<file path="src/rtl/seq_divider.sv">
// Sequential restoring divider: 2N-bit dividend by N-bit divisor,
// one quotient bit per cycle, with divide-by-zero and overflow detection.
module seq_divider #(
   parameter int N = 16
) (
   input  logic           clk,
   input  logic           rst,
   input  logic           start,
   input  logic [2*N-1:0] dividend,
   input  logic [N-1:0]   divisor,
   output logic           busy,
   output logic           done,
   output logic [N-1:0]   quotient,
   output logic [N-1:0]   remainder,
   output logic           div_by_zero,
   output logic           overflow
);

   localparam int CW = $clog2(N + 1);
   localparam logic [CW-1:0] LAST = CW'(N - 1);

   typedef enum logic [1:0] {
      IDLE,
      RUN,
      DONE
   } state_t;

   state_t state, state_nx;

   logic [N-1:0]  dreg;
   logic [N-1:0]  sreg;
   logic [N:0]    preg;
   logic [CW-1:0] cnt;

   logic          accept;
   logic          zero;
   logic          err;
   logic [N:0]    shifted;
   logic [N+1:0]  diff;
   logic          ge;

   always_comb begin
      accept   = start && (state == IDLE || state == DONE);
      zero     = (divisor == '0);
      err      = zero || (dividend[2*N-1:N] >= divisor);
      shifted  = {preg[N-1:0], sreg[N-1]};
      // Borrow out of the top bit means the trial subtraction went negative
      diff     = {1'b0, shifted} + {2'b11, ~dreg} + (N+2)'(1);
      ge       = ~diff[N+1];
      busy     = (state == RUN);
      done     = (state == DONE);
      state_nx = state;
      case (state)
         IDLE: if (accept) state_nx = err ? DONE : RUN;
         RUN:  if (cnt == LAST) state_nx = DONE;
         DONE: begin
            if (accept) state_nx = err ? DONE : RUN;
            else        state_nx = IDLE;
         end
         default: state_nx = IDLE;
      endcase
   end

   always_ff @(posedge clk) begin
      if (rst) begin
         state       <= IDLE;
         dreg        <= '0;
         sreg        <= '0;
         preg        <= '0;
         cnt         <= '0;
         quotient    <= '0;
         remainder   <= '0;
         div_by_zero <= 1'b0;
         overflow    <= 1'b0;
      end else begin
         state <= state_nx;
         if (accept) begin
            dreg        <= divisor;
            preg        <= {1'b0, dividend[2*N-1:N]};
            sreg        <= dividend[N-1:0];
            cnt         <= '0;
            div_by_zero <= zero;
            overflow    <= !zero && err;
            if (err) begin
               quotient  <= '1;
               remainder <= dividend[N-1:0];
            end
         end else if (state == RUN) begin
            // Shift register doubles as the quotient accumulator
            preg <= ge ? diff[N:0] : shifted;
            sreg <= {sreg[N-2:0], ge};
            cnt  <= cnt + 1'b1;
            if (cnt == LAST) begin
               quotient  <= {sreg[N-2:0], ge};
               remainder <= ge ? diff[N-1:0] : shifted[N-1:0];
            end
         end
      end
   end

endmodule

</file>
<file path="config.mk">
export PLATFORM = asap7
export DESIGN_NAME = seq_divider
export DESIGN_NICKNAME = d
export VERILOG_FILES = /design/src/rtl/seq_divider.sv
export SDC_FILE = /design/constraint.sdc
export NUM_CORES = 1
export LEC_CHECK = 0
export BUFFER_PORTS_ARGS = -buffer_cell BUFx2_ASAP7_75t_R
export CORE_ASPECT_RATIO = 0.9
export CORE_UTILIZATION = 55
export CORNER = BC
export CTS_BUF_LIST = BUFx4_ASAP7_75t_R BUFx8_ASAP7_75t_R
export CTS_CLUSTER_SIZE = 28
export DETAILED_ROUTE_END_ITERATION = 10
export HOLD_SLACK_MARGIN = 8.0
export PLACE_DENSITY_LB_ADDON = 0.1
export SLEW_MARGIN = 20
export SYNTH_ARGS = -nofsm -noshare
export SYNTH_HDL_FRONTEND = slang
export SYNTH_SLANG_ARGS = --single-unit
export TNS_END_PERCENT = 10
</file>
<file path="constraint.sdc">
# times in ps, capacitances in fF
create_clock -name clk -period 298 [get_ports clk]
set_clock_uncertainty 5 [all_clocks]
set_input_delay 44.7 -clock clk [delete_from_list [all_inputs] [get_ports clk]]
set_output_delay 44.7 -clock clk [all_outputs]
set_load 0.5 [all_outputs]
</file>
* After elaboration in Yosys (flattened, before gate mapping)
Index checks and enable logic that the tools add are counted.
** Word-level totals
- Register bits :: 89
- Output and inout port bits :: 36
- Logic and storage cells :: 52
- Bits of input ports :: 51
** Operators by class
- Magnitude comparators :: 1
- Mux-type cells :: 19
- Add/subtract/negate cells :: 3
- Eq/ne operators :: 6
- Bitwise logic cells :: 2
- Reduce and logical (&&, ||, !) cells :: 12
** Operators with widths (count)
- 16-bit 2-to-1 mux :: 14
- 17-bit by 18-bit adder with 18-bit output :: 1
- 18-bit by 1-bit adder with 18-bit output, second input constant :: 1
- 16-bit greater-or-equal comparator :: 1
- 16-bit logical NOT :: 1
- 16-bit NOT :: 1
- 2-bit 2-to-1 mux :: 4
- 2-bit one-hot mux with 3 select lines :: 1
- 5-bit by 1-bit adder with 5-bit output, second input constant :: 1
- 5-bit by 4-bit == test with 1-bit output, second input constant :: 1
- 2-bit by 1-bit inequality test with 1-bit output, second input constant :: 2
- 2-bit nonzero test :: 2
- 3-bit AND reduction :: 1
- 2-bit by 1-bit == test with 1-bit output, second input constant :: 1
- 2-bit == test, second input constant :: 1
- 1-bit logical AND :: 2
- 2-bit logical NOT :: 1
- 1-bit logical OR :: 2
- 2-bit inequality test, second input constant :: 1
- 2-bit AND reduction :: 1
- 2-bit OR reduction :: 1
- 1-bit logical NOT :: 1
- 1-bit NOT :: 1

* Longest topological paths before layout
Gate-level depths: netlist of the first run.
- Depth in word-level cells :: 7
- Depth in mapped cells :: 11
- Mapped depth without buffers :: 11

* Worst setup path after synthesis of the first run
Ideal clock, no wire load.
- Path kind :: register to register
- Start point :: register dreg[0]
- End point :: register remainder[8]
- Path buffers :: 0
- Library setup time :: 10.1 ps
- Stages on the path, launching flop included :: 12
- Arrival :: 252.7 ps
- Clock period less this slack :: 267.8 ps
- Path slack :: 30.2 ps
- Required time :: 282.9 ps
- Cell sequence :: DFFHQNx1 > INVx1 > AND2x2 > FAx1 > AO21x1 > AO221x1 > AND3x1 > OR3x1 > OA211x2 > XNOR2x1 > AO21x1 > OA211x2
** On the way
- Cells in the longest elaborated chain, start to end :: 7
** RTL lines
- from (decl) :: line 30 : logic [N-1:0] dreg;
- from (signal assigned) :: line 78 : dreg <= divisor;
- 16-bit NOT :: line 48 : diff = {1'b0, shifted} + {2'b11, ~dreg} + (N+2)'(1);
- 17-bit by 18-bit adder with 18-bit output :: line 48
- 18-bit by 1-bit adder with 18-bit output :: line 48
- 16-bit 2-to-1 mux :: line 95 : remainder <= ge ? diff[N-1:0] : shifted[N-1:0];
- 16-bit 2-to-1 mux :: line 93 : if (cnt == LAST) begin
- 16-bit 2-to-1 mux :: line 88 : end else if (state == RUN) begin
- 16-bit 2-to-1 mux :: line 77 : if (accept) begin
- to (signal assigned) :: line 86 : remainder <= dividend[N-1:0];
- to (signal assigned) :: line 95
- to (decl) :: line 14 : output logic [N-1:0] remainder,
Every way passes these cells. The select of a mux whose other input is x is not followed.
A chain may end at the register's enable or synchronous reset.

* Worst setup path after layout of the first run
- Start point :: register dreg[2]
- End point :: register preg[13]
** On the way
- Cells in the longest elaborated chain, start to end :: 6
** RTL lines
- 16-bit NOT :: line 48
- 17-bit by 18-bit adder with 18-bit output :: line 48
- 18-bit by 1-bit adder with 18-bit output :: line 48
- 16-bit 2-to-1 mux :: line 90 : preg <= ge ? diff[N:0] : shifted;
- 16-bit 2-to-1 mux :: line 88
- 16-bit 2-to-1 mux :: line 77
- to (signal assigned) :: line 79 : preg <= {1'b0, dividend[2*N-1:N]};
- to (signal assigned) :: line 90
- to (decl) :: line 32 : logic [N:0] preg;
Every way passes these cells. The select of a mux whose other input is x is not followed.

==> results.txt, run 1 <==
----------------------------------------------------
[Global route]
  Global routing usage summed across all routing layers ... 11.86%
  Overflow after GRT ... 0
  Wire length of the first global-routing pass ... 3188 um
  Maximum number of pins on one net before global-route repair ... 65
  Number of global-route vias before repair ... 6251

[Yosys]
  Number of cells produced by synthesis ... 671
  Number of nets in the synthesized netlist ... 723
  Most instantiated cells after synthesis ... DFFHQNx1_ASAP7_75t_R, INVx1_ASAP7_75t_R, OA211x2_ASAP7_75t_R
  Sequential share of the synthesized area ... 30.48%
  Fraction of registers with async set/reset ... 0%
  Synth top area share ... 30.48%
  Post-Synthesis Mean Instance Area ... 0.1269 um2
  Cell taking the most area after synthesis ... DFFHQNx1_ASAP7_75t_R
  Top_reg_cell synth ... DFFHQNx1_ASAP7_75t_R
  Yosys warns ... 1
  Top post-synthesis cells by area ... DFFHQNx1_ASAP7_75t_R, OA211x2_ASAP7_75t_R, AOI221x1_ASAP7_75t_R, AO21x1_ASAP7_75t_R, NAND2x1_ASAP7_75t_R
  Netlist area before placement ... 85.13 um2
  Flops & latches, synth ... 89
  Netlist cell types ... 42

[Layout]
  Fraction of layout cells with a size suffix above 1 ... 43.56%
  Final #Nets ... 816
  Antenna cell count ... 0
  Post-layout instance count excluding filler cells ... 855
  Fraction of the core area covered by cells at the end of the flow ... 63.18%
  Post-route cell area ... 95.85 um2
  Relative area change from synthesis to final layout ... 12.59%
  Count of filler cells inserted in the layout ... 825

[STA]
  Endpoints failing setup ... 0
  Final WS setup ... 13.38 ps
  Post-route worst hold slack ... 8.949 ps
  Final max-slew violation count ... 0
  Worst max-slew margin expressed relative to the limit ... 58.06%
  Maximum clock rate ... 3513 MHz
  Share of the clock period used by the worst path after layout ... 95.51%
  Hold Violations, Final ... 0
  Tightest Pin Transition ... 134.2 ps
  Total negative slack for setup checks ... 0 ps
  Final critical path time including I/O delays and setup ... 284.6 ps
  Setup repair after global routing missed its margin ... no

[Floorplanning]
  I/O pin cnt ... 87
  Placeable Area ... 151.7 um2
  Row count ... 43
  Initial core utilization ... 56.11%
  Die Span X ... 15.11 um
  Die height ... 13.80 um
  Die footprint ... 208.6 um2

[Placed design]
  Cell count after placement ... 835
  Number of input and output port buffers inserted ... 86
  Final weighted congestion in routability-driven placement ... 0.5828
  Placed Area ... 93.57 um2
  Worst slack after detailed placement ... 17.94 ps
  Half-perimeter wire length after placement ... 1524 um

[Routing]
  DRC violations left ... 0
  Post-detailed-routing wire length ... 2020 um
  Number of DRC violations after detailed-routing iteration 0 ... 183
  Initial DRT Pass Iterations ... 5
  Per-cell via count in the routed design ... 7.975
  Detail-routed net length per standard cell ... 2.363 um
  Vias ... 6819
  Antenna Nets Post-Route ... 0

[Clock tree]
  Clock buffer depth ... 2
  Number of buffers inserted by post-CTS setup repair ... 0
  Count of hold buffers inserted by post-cts repair ... 3
  TritonCTS clock tree ... done
  Worst skew pair latency ... 50 ps
  Clk Tree Root Cell ... BUFx4_ASAP7_75t_R
  Clock transition at the registers of the reported paths ... 22 ps
  CTS H-tree lvls ... 3
  Total of cells resized after clock tree synthesis ... 0
  Clock Sink Count ... 89
  Clock buffers created by TritonCTS ... 9

[Setup path]
  Worst stage delay on the critical path ... 56 ps
  Cells traversed along the worst timing path ... INVx1 -> OA211x2 -> AOI211x1 -> AO21x1 -> AO21x1 -> AO21x1 -> XNOR2x2 -> AO221x1 -> AOI221x1
  Critical Path Start Type ... register
  Cell with the most instances on the worst path ... AO21x1_ASAP7_75t_R
  Worst Setup Path Type ... reg -> reg
  Arrival @ worst endpoint ... 318 ps
  Worst endpoint required time ... 331 ps
  Highest net fanout along the worst path ... 6
  Slowest cell on crit path ... DFFHQNx1_ASAP7_75t_R
  Delay-heaviest family, CP ... compound AO/OA/AOI/OAI gates
  Worst Path Buf+Inv ... 1
  Critical Path Sink Type ... register

[Pwr]
  Overall power after layout ... 1.523 mW
  Pwr/cell area ... 15890 nW/um2
  Worst supply voltage drop on vdd ... 5265 uV
  Leak Pwr ... 59.64 nW

[Worst hold path]
  Tightest Hold Check Type ... in -> reg

[Outcome]
  Run status ... finished, final reports clean

[Flow run]
  Maximum capacitance violations ... 0

----------------------------------------------------
-- cells in the final DEF, fill, tap and decap left out, types with 3 or more instances in the layout --
cell type / instances
BUFx2_ASAP7_75t_R: 90
INVx1_ASAP7_75t_R: 89
DFFHQNx1_ASAP7_75t_R: 89
OA211x2_ASAP7_75t_R: 57
AO21x1_ASAP7_75t_R: 50
NAND2x1_ASAP7_75t_R: 48
AND2x2_ASAP7_75t_R: 46
OA21x2_ASAP7_75t_R: 30
BUFx3_ASAP7_75t_R: 30
AND3x1_ASAP7_75t_R: 29
XNOR2x2_ASAP7_75t_R: 25
AOI221x1_ASAP7_75t_R: 22
OR3x1_ASAP7_75t_R: 17
AO22x1_ASAP7_75t_R: 15
AOI21x1_ASAP7_75t_R: 10
MAJx2_ASAP7_75t_R: 9
XNOR2x1_ASAP7_75t_R: 9
BUFx4_ASAP7_75t_R: 9
AO32x1_ASAP7_75t_R: 8
AO221x1_ASAP7_75t_R: 8
OAI21x1_ASAP7_75t_R: 7
OR2x2_ASAP7_75t_R: 6
XOR2x2_ASAP7_75t_R: 6
INVx2_ASAP7_75t_R: 5
AND4x1_ASAP7_75t_R: 5
AOI22x1_ASAP7_75t_R: 5
OR5x1_ASAP7_75t_R: 5
NOR2x1_ASAP7_75t_R: 5
OR4x1_ASAP7_75t_R: 5
AOI211x1_ASAP7_75t_R: 4
OA31x2_ASAP7_75t_R: 3
AO31x2_ASAP7_75t_R: 3
BUFx6f_ASAP7_75t_R: 3
-- tightest hold or removal path, cell delays in order --
cell and delay [ps]:
BUFx2_ASAP7_75t_R 11, NAND2x1_ASAP7_75t_R 12, AOI21x1_ASAP7_75t_R 10
-- metal layers --
layer	wire length [um]	GRT usage, %	up-vias
M7	0	0	-
M6	0	0	0
M5	73	3.190	0
M4	187	2.765	96
M3	1004	24.32	483
M2	755	27.33	3701
M1	-	-	2539
-- state kept, by name, indices dropped and copies added, names as in the netlist --
signal and count:
preg 16, dreg 16, quotient 16, overflow 1, state 2, cnt 5
sreg 16, div_by_zero 1, remainder 16
-- final timing paths --
path         slack, ps            to  cells after the start          from
max                 13      preg[13]                      9       dreg[2]
min                  9      sreg[12]                      3  dividend[12]
max reg2reg         13      preg[13]                      9       dreg[2]
min reg2reg         35  quotient[15]                      1  quotient[15]
-- cell type report --
cell class | count | area (um2) | area share (%)
Multi-Input combinational cell | 448 | 51.66 | 53.89
Sequential cell | 89 | 25.95 | 27.08
Timing Repair Buffer | 123 | 9.623 | 10.04
Inverter | 93 | 4.126 | 4.305
Tap cell | 86 | 2.508 | 2.616
Clock inverter | 7 | 1.064 | 1.110
Clock buffer | 9 | 0.9185 | 0.9583
-- power breakdown --
group	switching [mW]	internal [mW]
Sequential	0.0444	0.515
Clock	0.180	0.0898
Combinational	0.329	0.365
Total	0.554	0.970
-- logic make-up after synthesis --
| kind of cell | Yosys count | synth area share [%] |
|---|---|---|
| compound gates | 226 | 32.87 |
| xor+xnor | 41 | 7.895 |
| fa+ha+maj | 10 | 1.627 |
| buf+inv | 134 | 8.837 |
| flops | 89 | 30.48 |
| simple gates | 171 | 18.29 |
No activity file was read; power rests on OpenSTA's default activity.
==> run 2: changes to the inputs <==
--- a/config.mk
+++ b/config.mk
@@ -5,16 +5,16 @@
 export SDC_FILE = /design/constraint.sdc
 export NUM_CORES = 1
 export LEC_CHECK = 0
+export ABC_AREA = 1
 export BUFFER_PORTS_ARGS = -buffer_cell BUFx2_ASAP7_75t_R
 export CORE_ASPECT_RATIO = 0.9
 export CORE_UTILIZATION = 55
 export CORNER = BC
-export CTS_BUF_LIST = BUFx4_ASAP7_75t_R BUFx8_ASAP7_75t_R
 export CTS_CLUSTER_SIZE = 28
 export DETAILED_ROUTE_END_ITERATION = 10
 export HOLD_SLACK_MARGIN = 8.0
 export PLACE_DENSITY_LB_ADDON = 0.1
-export SLEW_MARGIN = 20
+export SLEW_MARGIN = 25
 export SYNTH_ARGS = -nofsm -noshare
 export SYNTH_HDL_FRONTEND = slang
 export SYNTH_SLANG_ARGS = --single-unit
==> run 2 against run 1 <==
Against the previous run:
- register-to-register slack improved by 6 ps
- clock power increased by 3%
- power increased by 21%
- critical path depth increased by 3
- sequential power increased by 5.0%
==> results.txt, run 2 <==
----------------------------------------------------
[Outcome]
  Run status ... finished, final reports clean

[Clock tree]
  CTS H-tree lvls ... 3
  Clock buffers created by TritonCTS ... 9
  Total of cells resized after clock tree synthesis ... 0
  Clock transition at the registers of the reported paths ... 24 ps
  Count of hold buffers inserted by post-cts repair ... 26
  TritonCTS clock tree ... done
  Clock Sink Count ... 89
  Clock buffer depth ... 2
  Number of buffers inserted by post-CTS setup repair ... 0
  Clk Tree Root Cell ... BUFx4_ASAP7_75t_R
  Worst skew pair latency ... 51 ps

[Yosys]
  Post-Synthesis Mean Instance Area ... 0.1211 um2
  Netlist area before placement ... 91.10 um2
  Most numerous cell in the Yosys netlist ... INVx1_ASAP7_75t_R
  Yosys warns ... 1
  Flops & latches, synth ... 89
  Sequential share of the synthesized area ... 28.49%
  Top post-synthesis cells by area ... DFFHQNx1_ASAP7_75t_R, AOI21x1_ASAP7_75t_R, OAI21x1_ASAP7_75t_R, INVx1_ASAP7_75t_R, NOR2x1_ASAP7_75t_R
  Synth top area share ... 28.49%
  Number of cells produced by synthesis ... 752
  Most instantiated cells after synthesis ... INVx1_ASAP7_75t_R, DFFHQNx1_ASAP7_75t_R, AOI21x1_ASAP7_75t_R
  Cell taking the most area after synthesis ... DFFHQNx1_ASAP7_75t_R
  Top_reg_cell synth ... DFFHQNx1_ASAP7_75t_R
  Netlist cell types ... 39
  Number of nets in the synthesized netlist ... 804
  Fraction of registers with async set/reset ... 0%

[Global route]
  Overflow after GRT ... 0
  Number of global-route vias before repair ... 6391
  Global routing usage summed across all routing layers ... 11.15%
  Wire length of the first global-routing pass ... 3113 um
  Maximum number of pins on one net before global-route repair ... 51

[Setup path]
  Worst endpoint required time ... 333 ps
  Critical Path Sink Type ... register
  Highest net fanout along the worst path ... 12
  Cells traversed along the worst timing path ... INVx1 -> NAND2x1 -> INVx1 -> OAI21x1 -> OAI21x1 -> AOI21x1 -> OAI21x1 -> NOR2x2 -> NAND2x2 -> NOR2x1 -> NOR2x1 -> AOI21x1
  Worst stage delay on the critical path ... 55 ps
  Slowest cell on crit path ... DFFHQNx1_ASAP7_75t_R
  Worst Setup Path Type ... reg -> reg
  Critical Path Start Type ... register
  Cell with the most instances on the worst path ... OAI21x1_ASAP7_75t_R
  Delay-heaviest family, CP ... simple AND/OR/NAND/NOR gates
  Arrival @ worst endpoint ... 314 ps
  Worst Path Buf+Inv ... 2

[STA]
  Maximum clock rate ... 3593 MHz
  Post-route worst hold slack ... 8.786 ps
  Final max-slew violation count ... 0
  Total negative slack for setup checks ... 0 ps
  Share of the clock period used by the worst path after layout ... 93.39%
  Final WS setup ... 19.69 ps
  Endpoints failing setup ... 0
  Setup repair after global routing missed its margin ... no
  Final critical path time including I/O delays and setup ... 278.3 ps
  Hold Violations, Final ... 0
  Worst max-slew margin expressed relative to the limit ... 57.71%
  Tightest Pin Transition ... 135.3 ps

[Layout]
  Leading cell type in the layout, fill and taps excluded ... INVx1_ASAP7_75t_R
  Final #Nets ... 908
  Antenna cell count ... 0
  Fraction of the core area covered by cells at the end of the flow ... 63.58%
  Fraction of layout cells with a size suffix above 1 ... 27.76%
  Most frequent cells in the layout ... INVx1_ASAP7_75t_R, BUFx2_ASAP7_75t_R, DFFHQNx1_ASAP7_75t_R
  Relative area change from synthesis to final layout ... 11.94%

[Floorplanning]
  Initial core utilization ... 56.80%
  Die height ... 14.21 um
  Die Span X ... 15.57 um
  I/O pin cnt ... 87
  Die footprint ... 221.2 um2
  Row count ... 44
  Placeable Area ... 160.4 um2

[Pwr]
  Pwr/cell area ... 18070 nW/um2
  Worst supply voltage drop on vdd ... 5029 uV
  Leak Pwr ... 58.02 nW

[Routing]
  Initial DRT Pass Iterations ... 4
  Antenna Nets Post-Route ... 0
  Detail-routed net length per standard cell ... 2.084 um
  Vias ... 6777
  DRC violations left ... 0
  Per-cell via count in the routed design ... 7.141
  Routed M3 length ... 966 um
  Post-detailed-routing wire length ... 1978 um
  Detailed-routing wirelength on M2 ... 774 um
  Detail Route M4 WL ... 177 um
  Number of DRC violations after detailed-routing iteration 0 ... 141

[Worst hold path]
  Tightest Hold Check Type ... in -> reg

[Placed design]
  Final weighted congestion in routability-driven placement ... 0.6381
  Half-perimeter wire length after placement ... 1576 um
  Number of input and output port buffers inserted ... 86
  Worst slack after detailed placement ... 23.38 ps

[Flow run]
  Maximum capacitance violations ... 0

----------------------------------------------------
[run 2: changes by cell type after synthesis, moves of 17 or more]
cell	previous run	this run
AND2x2_ASAP7_75t_R	46	12
AO21x1_ASAP7_75t_R	50	25
AOI21x1_ASAP7_75t_R	10	83
AOI221x1_ASAP7_75t_R	22	0
INVx1_ASAP7_75t_R	89	136
NAND2x1_ASAP7_75t_R	48	65
NOR2x1_ASAP7_75t_R	5	68
OA211x2_ASAP7_75t_R	57	15
OA21x2_ASAP7_75t_R	30	10
OAI21x1_ASAP7_75t_R	7	54
OR3x1_ASAP7_75t_R	17	0
[run 2: per-layer routing]
layer	share of wire [%]	GRT usage, %
M7	0	0
M6	0	0
M5	3.0	2.299
M4	8.9	3.150
M3	49	22.51
M2	39	25.96
[run 2: kinds of logic (layout without fill, tap and decap cells)]
logic type	Yosys count	after routing	share of synthesized area, %
compound gates	248	248	33.05
xor+xnor	37	37	6.594
fa+ha+maj	5	5	0.8003
buf+inv	174	283	10.32
flops	89	89	28.49
simple gates	199	199	20.74
[run 2: final timing paths]
path              slack (ps)    startpoint       endpoint  cells after the start
setup / recovery          20       preg[2]  remainder[15]                     12
hold / removal             9   divisor[11]       dreg[11]                      3
setup reg to reg          20       preg[2]  remainder[15]                     12
hold reg to reg           31  quotient[11]   quotient[11]                      1
[run 2: worst min-delay path, stage by stage]
cell                 delay [ps]
BUFx2_ASAP7_75t_R            10
INVx1_ASAP7_75t_R            14
OAI22x1_ASAP7_75t_R           8
[run 2: per-stage QoR]
step	instances	instance area, um2	power (mW)
after floorplan	752	91.10	1.461
after global placement	906	97.96	1.564
after detailed placement	906	97.96	1.571
after CTS	948	101.9	1.842
after global routing	949	102.0	1.901
final	949	102.0	1.842
[run 2: cell type report]
| type | instances | area [um2] |
|---|---|---|
| Sequential cell | 89 | 25.95 |
| Timing Repair Buffer | 126 | 9.433 |
| Clock inverter | 6 | 1.050 |
| Inverter | 141 | 6.240 |
| Tap cell | 88 | 2.566 |
| Multi-Input combinational cell | 489 | 55.74 |
| Clock buffer | 10 | 0.9914 |
| Fill cell | 873 | 58.41 |
[run 2: where the power goes]
group	total [mW]	leakage [nW]	switching, mW	internal (mW)
registers	0.587	14.4	0.0591	0.528
clock network	0.278	1.22	0.184	0.0947
logic	0.976	42.4	0.586	0.390
==> run 3: changes to the inputs <==
--- a/config.mk
+++ b/config.mk
@@ -13,6 +13,7 @@
 export CTS_CLUSTER_SIZE = 28
 export DETAILED_ROUTE_END_ITERATION = 10
 export HOLD_SLACK_MARGIN = 8.0
+export MAX_ROUTING_LAYER = M5
 export PLACE_DENSITY_LB_ADDON = 0.1
 export SLEW_MARGIN = 25
 export SYNTH_ARGS = -nofsm -noshare
==> run 3 against run 2 <==
Against the previous run:
- register-to-register slack is essentially flat
- critical path depth shrank 1
- first-iteration DRC count shrank 31%
- flip-flop and latch count is the same
- sequential share of layout area shrank 0.094 points
- worst hold slack gained 1.0 ps
- combinational power is essentially flat
- routed wire length grew 0.66%
- cell count is the same
- fmax shrank 0.14%
- non-clock buffer count is the same
- largest power group unchanged
==> results.txt, run 3 (synthesis gave the netlist of run 2 again) <==
----------------------------------------------------
[Clock tree]
  Clock buffers created by TritonCTS ... 9
  Clock transition at the registers of the reported paths ... 23 ps
  Clock Sink Count ... 89
  Clock buffer depth ... 2
  TritonCTS clock tree ... done
  Total of cells resized after clock tree synthesis ... 0
  CTS H-tree lvls ... 3
  Worst skew pair latency ... 51 ps
  Clk Tree Root Cell ... BUFx4_ASAP7_75t_R

[Floorplanning]
  Die height ... 14.21 um
  Row count ... 44
  I/O pin cnt ... 87
  Die Span X ... 15.57 um
  Initial core utilization ... 56.80%
  Die footprint ... 221.2 um2
  Placeable Area ... 160.4 um2

[Routing]
  Post-detailed-routing wire length ... 1991 um
  DRC violations left ... 0
  Detail-routed net length per standard cell ... 2.098 um
  Antenna Nets Post-Route ... 0
  Per-cell via count in the routed design ... 7.043
  Vias ... 6684
  Initial DRT Pass Iterations ... 3
  Number of DRC violations after detailed-routing iteration 0 ... 97

[Placed design]
  Final weighted congestion in routability-driven placement ... 0.7034
  Number of input and output port buffers inserted ... 86
  Half-perimeter wire length after placement ... 1577 um

[Setup path]
  Count of cells along the worst register-to-register path ... 11
  Worst Setup Path Type ... reg -> reg
  Worst endpoint required time ... 336 ps
  Critical Path Sink Type ... register
  Worst stage delay on the critical path ... 56 ps
  Highest net fanout along the worst path ... 12
  Critical Path Start Type ... register
  Slowest cell on crit path ... DFFHQNx1_ASAP7_75t_R
  Arrival @ worst endpoint ... 317 ps
  Internal reg-to-reg setup slack ... 19 ps
  Cells traversed along the worst timing path ... INVx1 -> NOR2x1 -> INVx1 -> OAI21x1 -> OAI21x1 -> AOI21x1 -> OAI21x1 -> NOR2x2 -> NAND2x2 -> OA21x2 -> OA21x2
  Cell with the most instances on the worst path ... OAI21x1_ASAP7_75t_R

[Worst hold path]
  Tightest Hold Check Type ... in -> reg
  Hold Crit Depth ... 3

[Outcome]
  Run status ... finished, final reports clean

[Flow run]
  Maximum capacitance violations ... 0

[Global route]
  Overflow after GRT ... 0
  Wire length of the first global-routing pass ... 3156 um
  Maximum number of pins on one net before global-route repair ... 51
  Global routing usage summed across all routing layers ... 14.70%
  Number of global-route vias before repair ... 6423

[STA]
  Total negative slack for setup checks ... 0 ps
  Tightest Pin Transition ... 133.2 ps
  Share of the clock period used by the worst path after layout ... 93.53%
  Hold Violations, Final ... 0
  Worst max-slew margin expressed relative to the limit ... 58.38%
  Endpoints failing setup ... 0
  Maximum clock rate ... 3588 MHz
  Setup repair after global routing missed its margin ... no
  Final critical path time including I/O delays and setup ... 278.7 ps
  Final max-slew violation count ... 0

[Layout]
  Final #Nets ... 908
  Antenna cell count ... 0
  Relative area change from synthesis to final layout ... 12.36%
  Most frequent cells in the layout ... INVx1_ASAP7_75t_R, BUFx2_ASAP7_75t_R, DFFHQNx1_ASAP7_75t_R
  Leading cell type in the layout, fill and taps excluded ... INVx1_ASAP7_75t_R
  Fraction of layout cells with a size suffix above 1 ... 27.76%

[Pwr]
  Leak Pwr ... 58.70 nW
  Worst supply voltage drop on vdd ... 5571 uV
  Overall power after layout ... 1.913 mW
  Pwr/cell area ... 18690 nW/um2

----------------------------------------------------
-- run 3: cell count changes in the layout (fill, tap and decap cells not counted), sizes merged --
cell	change
BUF	+1
CKINVDC	-1
-- run 3: timing repair --
| item | CTS | global route |
|---|---|---|
| hold buffers | 25 | 2 |
| setup buffers | 0 | 0 |
| hold endpoints to repair | 25 | 2 |
-- run 3: worst paths after layout --
path | start | endpoint
setup / recovery | preg[3] | quotient[0]
hold / removal | divisor[11] | dreg[11]
setup reg to reg | preg[3] | quotient[0]
hold reg to reg | quotient[7] | quotient[7]
-- run 3: worst max-delay path, delay by kind of cell (launching register included) --
kind	cells	cell delay, ps
AO/OA/AOI/OAI	6	90
AND/OR/NAND/NOR	3	78
flip-flops	1	56
buffers and inverters	2	37
-- run 3: report_power, final --
group / internal [mW] / total [mW] / leakage [nW] / switching [mW]
Combinational: 0.390 / 0.975 / 42.4 / 0.585
Sequential: 0.528 / 0.587 / 14.4 / 0.0588
Clock: 0.158 / 0.350 / 1.89 / 0.193
-- run 3: area by class of cell --
cell class	count	area, um2
clock buffer	11	1.589
clock inverter	5	0.8311
fill	896	58.03
inverter	141	6.240
multi-input combinational	489	55.74
sequential	89	25.95
tap	88	2.566
timing repair buffer	126	9.433
-- run 3: layer usage --
layer / up-vias / share of wire [%] / wire [um] / global-route usage [%]
M7: - / 0 / 0 / -
M3: 355 / 49 / 985 / 23.69
M1: 2657 / - / - / -
M5: 0 / 2.0 / 39 / 1.729
M4: 54 / 8.5 / 170 / 2.849
M6: 0 / 0 / 0 / -
M2: 3618 / 40 / 796 / 26.23
-- run 3: stage by stage --
| stage | util (%) | area, um2 | instances | hold slack [ps] | setup WS (ps) |
|---|---|---|---|---|---|
| floorplan | - | 91.10 | 752 | 30.04 | 48.24 |
| global placement | 61.08 | 97.96 | 906 | 30.87 | 23.80 |
| detailed placement | 61.08 | 97.96 | 906 | 31.42 | 20.38 |
| CTS | 63.73 | 102.2 | 947 | 8.282 | 22.93 |
| global route | 63.82 | 102.4 | 949 | 8.611 | 11.33 |
| finish | 63.82 | 102.4 | 949 | 9.834 | 19.29 |
